==> src/rtl/seq_frame_tx.sv <==
// seq_frame_tx: serial frame transmitter sending SYNC_WORD, an MSB-first payload and an idle gap.
// Define SEQ_FRAME_TX_PARITY_EN to append an even-parity bit after the payload.
module seq_frame_tx #(
    parameter logic [4:0] SYNC_WORD = 5'b11011,
    parameter int          DATA_W    = 8,
    parameter int          IDLE_GAP  = 2
) (
    input  logic              clk,
    input  logic              reset,
    input  logic [DATA_W-1:0] data_in,
    input  logic              data_valid,
    output logic              data_ready,
    output logic              dout,
    output logic              dout_en,
    output logic              frame_start,
    output logic              frame_done
);

    localparam int MAX_LEN = (DATA_W > 5) ? DATA_W : 5;
    localparam int CNT_W   = $clog2(MAX_LEN + 1);

    localparam logic [CNT_W-1:0] CNT_ONE   = CNT_W'(1);
    localparam logic [CNT_W-1:0] SYNC_LAST = CNT_W'(4);
    localparam logic [CNT_W-1:0] DATA_LAST = CNT_W'(DATA_W - 1);
    localparam logic [3:0]       GAP_LAST  = 4'(IDLE_GAP - 1);

`ifdef SEQ_FRAME_TX_PARITY_EN
    typedef enum logic [2:0] {
        IDLE,
        SYNC,
        DATA,
        PAR,
        GAP
    } state_t;
`else
    typedef enum logic [2:0] {
        IDLE,
        SYNC,
        DATA,
        GAP
    } state_t;
`endif

    state_t            state_q, state_d;
    logic [CNT_W-1:0]  bit_cnt_q, bit_cnt_d;
    logic [3:0]        gap_cnt_q, gap_cnt_d;
    logic [DATA_W-1:0] shift_q, shift_d;
    logic              data_ready_q, data_ready_d;
    logic              dout_q, dout_d;
    logic              dout_en_q, dout_en_d;
    logic              frame_start_q, frame_start_d;
    logic              frame_done_q, frame_done_d;
    logic [2:0]        sync_idx;
`ifdef SEQ_FRAME_TX_PARITY_EN
    logic              parity_q, parity_d;
`endif

    always_ff @(posedge clk) begin
        if (reset) begin
            state_q       <= IDLE;
            bit_cnt_q     <= '0;
            gap_cnt_q     <= '0;
            shift_q       <= '0;
            data_ready_q  <= 1'b0;
            dout_q        <= 1'b0;
            dout_en_q     <= 1'b0;
            frame_start_q <= 1'b0;
            frame_done_q  <= 1'b0;
`ifdef SEQ_FRAME_TX_PARITY_EN
            parity_q      <= 1'b0;
`endif
        end else begin
            state_q       <= state_d;
            bit_cnt_q     <= bit_cnt_d;
            gap_cnt_q     <= gap_cnt_d;
            shift_q       <= shift_d;
            data_ready_q  <= data_ready_d;
            dout_q        <= dout_d;
            dout_en_q     <= dout_en_d;
            frame_start_q <= frame_start_d;
            frame_done_q  <= frame_done_d;
`ifdef SEQ_FRAME_TX_PARITY_EN
            parity_q      <= parity_d;
`endif
        end
    end

    always_comb begin
        state_d   = state_q;
        bit_cnt_d = bit_cnt_q;
        gap_cnt_d = gap_cnt_q;
        shift_d   = shift_q;
`ifdef SEQ_FRAME_TX_PARITY_EN
        parity_d  = parity_q;
`endif
        case (state_q)
            IDLE: begin
                if (data_valid && data_ready_q) begin
                    state_d   = SYNC;
                    bit_cnt_d = '0;
                    shift_d   = data_in;
`ifdef SEQ_FRAME_TX_PARITY_EN
                    parity_d  = ^data_in;
`endif
                end
            end
            SYNC: begin
                if (bit_cnt_q == SYNC_LAST) begin
                    state_d   = DATA;
                    bit_cnt_d = '0;
                end else begin
                    bit_cnt_d = bit_cnt_q + CNT_ONE;
                end
            end
            DATA: begin
                if (bit_cnt_q == DATA_LAST) begin
                    bit_cnt_d = '0;
                    gap_cnt_d = '0;
`ifdef SEQ_FRAME_TX_PARITY_EN
                    state_d   = PAR;
`else
                    if (IDLE_GAP == 0) begin
                        state_d = IDLE;
                    end else begin
                        state_d = GAP;
                    end
`endif
                end else begin
                    bit_cnt_d = bit_cnt_q + CNT_ONE;
                    shift_d   = shift_q << 1;
                end
            end
`ifdef SEQ_FRAME_TX_PARITY_EN
            PAR: begin
                gap_cnt_d = '0;
                if (IDLE_GAP == 0) begin
                    state_d = IDLE;
                end else begin
                    state_d = GAP;
                end
            end
`endif
            GAP: begin
                if (gap_cnt_q == GAP_LAST) begin
                    state_d   = IDLE;
                    gap_cnt_d = '0;
                end else begin
                    gap_cnt_d = gap_cnt_q + 4'd1;
                end
            end
            default: begin
                state_d = IDLE;
            end
        endcase
    end

    // Outputs are decoded from the next state so every output is a plain flop.
    always_comb begin
        sync_idx      = 3'd4 - 3'(bit_cnt_d);
        data_ready_d  = (state_d == IDLE);
        dout_d        = 1'b0;
        dout_en_d     = 1'b0;
        frame_start_d = 1'b0;
        frame_done_d  = 1'b0;
        case (state_d)
            SYNC: begin
                dout_d        = SYNC_WORD[sync_idx];
                dout_en_d     = 1'b1;
                frame_start_d = (bit_cnt_d == '0);
            end
            DATA: begin
                dout_d    = shift_d[DATA_W-1];
                dout_en_d = 1'b1;
`ifndef SEQ_FRAME_TX_PARITY_EN
                frame_done_d = (bit_cnt_d == DATA_LAST);
`endif
            end
`ifdef SEQ_FRAME_TX_PARITY_EN
            PAR: begin
                dout_d       = parity_d;
                dout_en_d    = 1'b1;
                frame_done_d = 1'b1;
            end
`endif
            default: begin
            end
        endcase
    end

    assign data_ready  = data_ready_q;
    assign dout        = dout_q;
    assign dout_en     = dout_en_q;
    assign frame_start = frame_start_q;
    assign frame_done  = frame_done_q;

endmodule

==> config.mk <==
export PLATFORM = asap7
export DESIGN_NAME = seq_frame_tx
export DESIGN_NICKNAME = d
export VERILOG_FILES = /design/src/rtl/seq_frame_tx.sv
export SDC_FILE = /design/constraint.sdc
export NUM_CORES = 1
export LEC_CHECK = 0
export ABC_AREA = 1
export BUFFER_PORTS_ARGS = -buffer_cell BUFx2_ASAP7_75t_R
export CAP_MARGIN = 30
export CORE_MARGIN = 0.5
export CORE_UTILIZATION = 35
export CORNER = TC
export DETAILED_ROUTE_END_ITERATION = 16
export PLACE_DENSITY = 0.62
export REMOVE_ABC_BUFFERS = 1
export SETUP_SLACK_MARGIN = 5.0
export SLEW_MARGIN = 25
export SYNTH_ARGS = -nofsm -noshare
export SYNTH_HDL_FRONTEND = slang
export SYNTH_SLANG_ARGS = --single-unit
==> constraint.sdc <==
# times in ps, capacitances in fF
create_clock -name clk -period 550 [get_ports clk]
set_input_delay 110 -clock clk [delete_from_list [all_inputs] [get_ports clk]]
set_output_delay 110 -clock clk [all_outputs]
set_load 0.5 [all_outputs]
Yosys cells after proc, flatten, opt, wreduce, memory -nomap -nowiden. Memory sizes are Yosys's and may differ from the RTL's. Index checks and enable logic that the tools add are counted.

$add $sub $neg: 3. $lt $le $gt $ge: 1. Equal/unequal tests: 12. Muxes and demuxes: 18. Bitwise gates (word level): 2. Reduce and logical (&&, ||, !) cells: 11.

Operators with widths (number): two-way mux 4 bit (5); two-way mux 8 bit (2); one-hot mux 8 bit (2 select lines) (1); == test 4 x 3 -> 1 bit, second input constant (3); two-way mux 3 bit (4); one-hot mux 3 bit (4 select lines) (1); one-hot mux 4 bit (3 select lines) (1); == test 3 x 2 -> 1 bit, second input constant (3); adder 4 x 1 -> 4 bit, second input constant (2); one-hot mux 4 bit (2 select lines) (1); == test 3 x 1 -> 1 bit, second input constant (2); logical NOT 3 bit (2); != test 2 bit, second input constant (3); OR reduction 2 bit (3); == test 4 x 1 -> 1 bit, second input constant (1); logical NOT 4 bit (1); < comparator 3 x 4 -> 1 bit, second input constant (1); nonzero test 2 bit (2); AND reduction 3 bit (1); subtractor 3 bit, first input constant (1); two-way mux 1 bit (2); inverter 1 bit (2); one-hot mux 1 bit (2 select lines) (1); AND reduction 2 bit (1); logical AND 1 bit (1).

Register bits after elaboration: 24. ROM bits: 8. Word-level logic and storage cells: 58. Memories: 1.

Memory list: (no name shown) (words 8, width 1, rd ports 1, clocked after Yosys merged registers in 0, wr ports 0, line 167) `dout_d = SYNC_WORD[sync_idx];`.

Longest topological paths before layout.
Depth in word-level cells: 7. Depth in mapped cells: 9.

Worst setup path after synthesis. Ideal clock, no wire load.

Path type: input to register. From: in data_valid. To: reg dout_q (netlist: dout). Setup time: 20.8 ps. Arrival time: 241.2 ps. Data required time: 529.2 ps. Setup slack: 288.0 ps. Cell stages on the path: 8. Buffers on the path: 1. Cells stage by stage: INVx1 NOR2x1 AND2x2 BUFx3 OR3x1 NAND2x1 NAND2x1 AOI21x1.

Longest elaborated chain between the ends: 7. Elaborated cells between the ends (all ways): 13.

Ends and longest elaborated chain: start, declared (line 11) `input logic data_valid,`; logical AND 1 bit (*) (line 98) `if (data_valid && data_ready_q) begin`; two-way mux 4 bit (line 98); one-hot mux 4 bit (3 select lines) (line 96) `case (state_q)`; subtractor 3 bit (line 159) `sync_idx = 3'd4 - 3'(bit_cnt_d);`; memory (8 x 1 bit); two-way mux 1 bit (implied by the code) (line 167); one-hot mux 1 bit (2 select lines) (*) (line 165) `case (state_d)`; end signal, assigned (line 78) `dout_q <= dout_d;`; end, declared (line 49) `logic dout_q, dout_d;`.

Every way passes the cells marked *; elsewhere a longest branch is shown, timed or not. The select of a mux whose other input is x is not followed. A chain may end at the register's enable or synchronous reset.

Final worst setup path.
From: reg state_q[1]. To: reg frame_start_q (netlist: frame_start).

Longest elaborated chain between the ends: 5. Elaborated cells between the ends (all ways): 14.

Ends and longest elaborated chain: start, declared (line 44) `state_t state_q, state_d;`; start signal, assigned (line 73) `state_q <= state_d;`; == test 3 x 2 -> 1 bit, or another cell as far along (line 96); one-hot mux 3 bit (4 select lines) (line 96); == test 3 x 1 -> 1 bit (line 165); inverter 1 bit (no source line); OR reduction 2 bit (no source line); end signal, assigned (line 80) `frame_start_q <= frame_start_d;`; end, declared (line 51) `logic frame_start_q, frame_start_d;`.

Parallel ways exist; a longest one is shown, timed or not.

==> summary.txt <==
Pwr
  • Power share of the clock group: 0.231
  • P_sw: 0.02762 mW
  • Seq pwr share: 0.563
  • Static leakage: roughly 19 nW
  • Comb power frac: 0.206
  • Peak supply drop: 0.8669 mV
  • PwrDens: roughly 4500 nW/um2
  • Internal Power: around 0.07 mW
  • Sw frac: 0.2863

Clock tree
  • CTS H-tree lvls: 1
  • Root Driver: BUFx2
  • Post-CTS Setup Bufs: 0
  • PostCTS Resize Cnt: 0
  • Later-pin clock latency in the skew report: 48 ps
  • Total CTS buffers: 3
  • Hold_buf cts: 0
  • Clock transition at path regs: 40 ps
  • Clock buffer depth: 2
  • Clock sink total: 23
  • CTS tree: done

Routing
  • Top Metal Used: M5
  • Routed length per instance: 1.257 um
  • Vias: 1217
  • M3 wire length: between 100 and 150 um
  • Number of DRC markers in iteration 0: 22
  • Detailed-router iteration count before antenna repair: 2
  • Wl on M2: 117 um
  • DRT Wirelength: 279 um
  • Antenna-violating nets left: 0
  • M4 wire length: 9 um
  • Remaining DRCs: 0
  • Vias per std cell: between 5 and 6

Logic synthesis
  • Main synth FF type: DFFHQNx1
  • Top cell type's share of synthesized area: 0.3602
  • Flops & latches, synth: 23
  • Count leader, synth: INVx1
  • Yosys warning total: 1
  • Register area share after synthesis: 0.3602
  • Leading post-synthesis cells by cell area: DFFHQNx1 (36%), AND2x2 (8.0%), NOR2x1 (8.0%)
  • Synth cell count leaders: INVx1 (25), DFFHQNx1 (23), AND2x2 (17), NOR2x1 (17), NAND2x1 (10)
  • Yosys top cell by area: DFFHQNx1
  • Asr flop ratio synth: 0
  • Mapped Cells: around 150
  • Synth Area per Inst: 0.1217 um2
  • Cell Area, Synth: 18.62 um2
  • Netlist cell types: 27

Place
  • Post-Place Setup Slack: between 200 and 250 ps
  • DPL Wire Length: around 220 um
  • # port buffers: 15
  • RePlAce Congestion: around 0.48

Critical path
  • Origin of the worst setup path: state_q[1]
  • Crit. End Element: register
  • Worst path cell trace: AND2x2 > AND2x2 > NOR2x1 > NOR2x1 > INVx1 > OR2x2 > NOR2x2
  • CP arrival: 306 ps
  • CP max-delay cell: DFFHQNx1
  • WP buf/inv: 1
  • Crit Path Class: register to register
  • Required time worst endpoint: 592 ps
  • CP Launch Type: register
  • Delay-heaviest family, CP: simple AND/OR/NAND/NOR gates
  • Crit-path max FO: 11
  • Critical R2R Launch: state_q[1]
  • Crit-path max cell delay: about 85 ps

Layout
  • Ant diodes: 0
  • Final net count: 182
  • Fillers: 256
  • Area Overhead vs Synth: 14.72%
  • Post-layout util: 0.4205
  • Fraction of layout cells with a size suffix above 1: 0.3588

STA
  • Max_slew headroom: 0.6383
  • Fmax: ~3800 MHz
  • Pins Over Slew Limit: 0
  • Final Skew: 4.578 ps
  • RSZ-0062 raised after global routing: false
  • Final worst slack: 285.8 ps
  • Final setup fails: 0
  • Setup total negative slack: 0 ps
  • Measured slew at the worst slew-check pin: 115.8 ps
  • Crit path time final: 264.2 ps
  • Period utilization: 0.4804
  • Hold Vio Cnt, Final: 0

Die
  • Core Area: 50.80 um2
  • Die X: 8.293 um
  • Initial Utilization: 0.3665
  • I/O pins: 16
  • Die ar.: 68.77 um2
  • Die height: 8.293 um
  • Row cnt: 26

GRT
  • Overflow after GRT: 0
  • Vias in the first global route: 1186
  • First-pass GRT wire length: 490 um
  • Total GRT Usage: 0.05630
  • Largest net degree at the start of global routing: 18

Worst hold path
  • HP Class: register to register
  • Hold Path Origin: gap_cnt_q[2]

Status
  • Status: finished clean

Run
  • Max Cap Viol: 0
-- state kept, by name, summed over array words and instances (netlist names) --
signal       count
shift_q          8
bit_cnt_q        4
gap_cnt_q        4
state_q          2
data_ready       1
dout             1
dout_en          1
frame_done       1
frame_start      1
-- logic make-up (layout without fill, tap and decap cells) --
family / after synthesis / after routing / synth area share
buf+inv: 32 / 49 / 0.08379
simple gates: 62 / 62 / 0.3312
xor+xnor: 2 / 2 / 0.01723
flops: 23 / 23 / 0.3602
compound gates: 34 / 34 / 0.2075
-- power groups by stage --
stage                     Clock (mW)  Sequential [mW]  Combinational [mW]
after floorplan                    0           0.0565              0.0163
after global placement             0           0.0566              0.0198
after detailed placement           0           0.0566              0.0199
after CTS                     0.0226           0.0543              0.0200
after global routing          0.0241           0.0544              0.0210
final                         0.0223           0.0543              0.0199
-- stage by stage --
step,hold WS (ps),total power [mW],instances,instance area (um2)
2_1_floorplan,64.57,0.07275,151,18.46
3_3_place_gp,66.60,0.07645,218,21.07
3_5_place_dp,67.88,0.07652,218,21.07
4_1_cts,66.49,0.09691,222,21.36
5_1_grt,69.06,0.09951,222,21.36
6_report,65.90,0.09647,222,21.36
-- placed cells by master (no fill, tap or decap) --
cell and instances:
AND2x2 17, AND2x4 1, AND3x1 3, AO21x1 3, AO22x1 1, AO32x1 6
AOI21x1 8, AOI22x1 1, BUFx2 19, DFFHQNx1 23, INVx1 25, INVx2 4
INVx3 1, NAND2x1 10, NAND2x2 3, NAND3x1 1, NOR2x1 17, NOR2x2 5
NOR3x1 2, OA211x2 2, OA21x2 6, OAI21x1 6, OAI22x1 1, OR2x2 1
OR3x1 2, XOR2x2 2
-- worst register-to-register path, delay by kind of cell, from the launching register on --
family                 cells  stage delay, ps
AND/OR/NAND/NOR            6             162
flip-flops                 1              85
buffers and inverters      1              10
-- final timing paths --
path                        to  slack [ps]  depth (start not counted)
setup / recovery   frame_start         286                          7
hold / removal    gap_cnt_q[2]          66                          2
setup reg to reg   frame_start         286                          7
hold reg to reg   gap_cnt_q[2]          66                          2
-- cell type report --
type	count	area, um2	area share
well taps	52	1.516	0.07099
flip-flops and latches	23	6.707	0.3140
multi-input cells	98	10.35	0.4846
inverters	30	1.400	0.06553
clock buffers	4	0.2916	0.01365
repair buffers	15	1.094	0.05119
-- metal layers --
layer,global-route usage,vias up
M6,0,0
M4,0.01346,18
M3,0.1089,30
M2,0.1296,650
M1,-,519
M5,0.02239,0
M7,0,-
(Power assumes the default switching activity.)
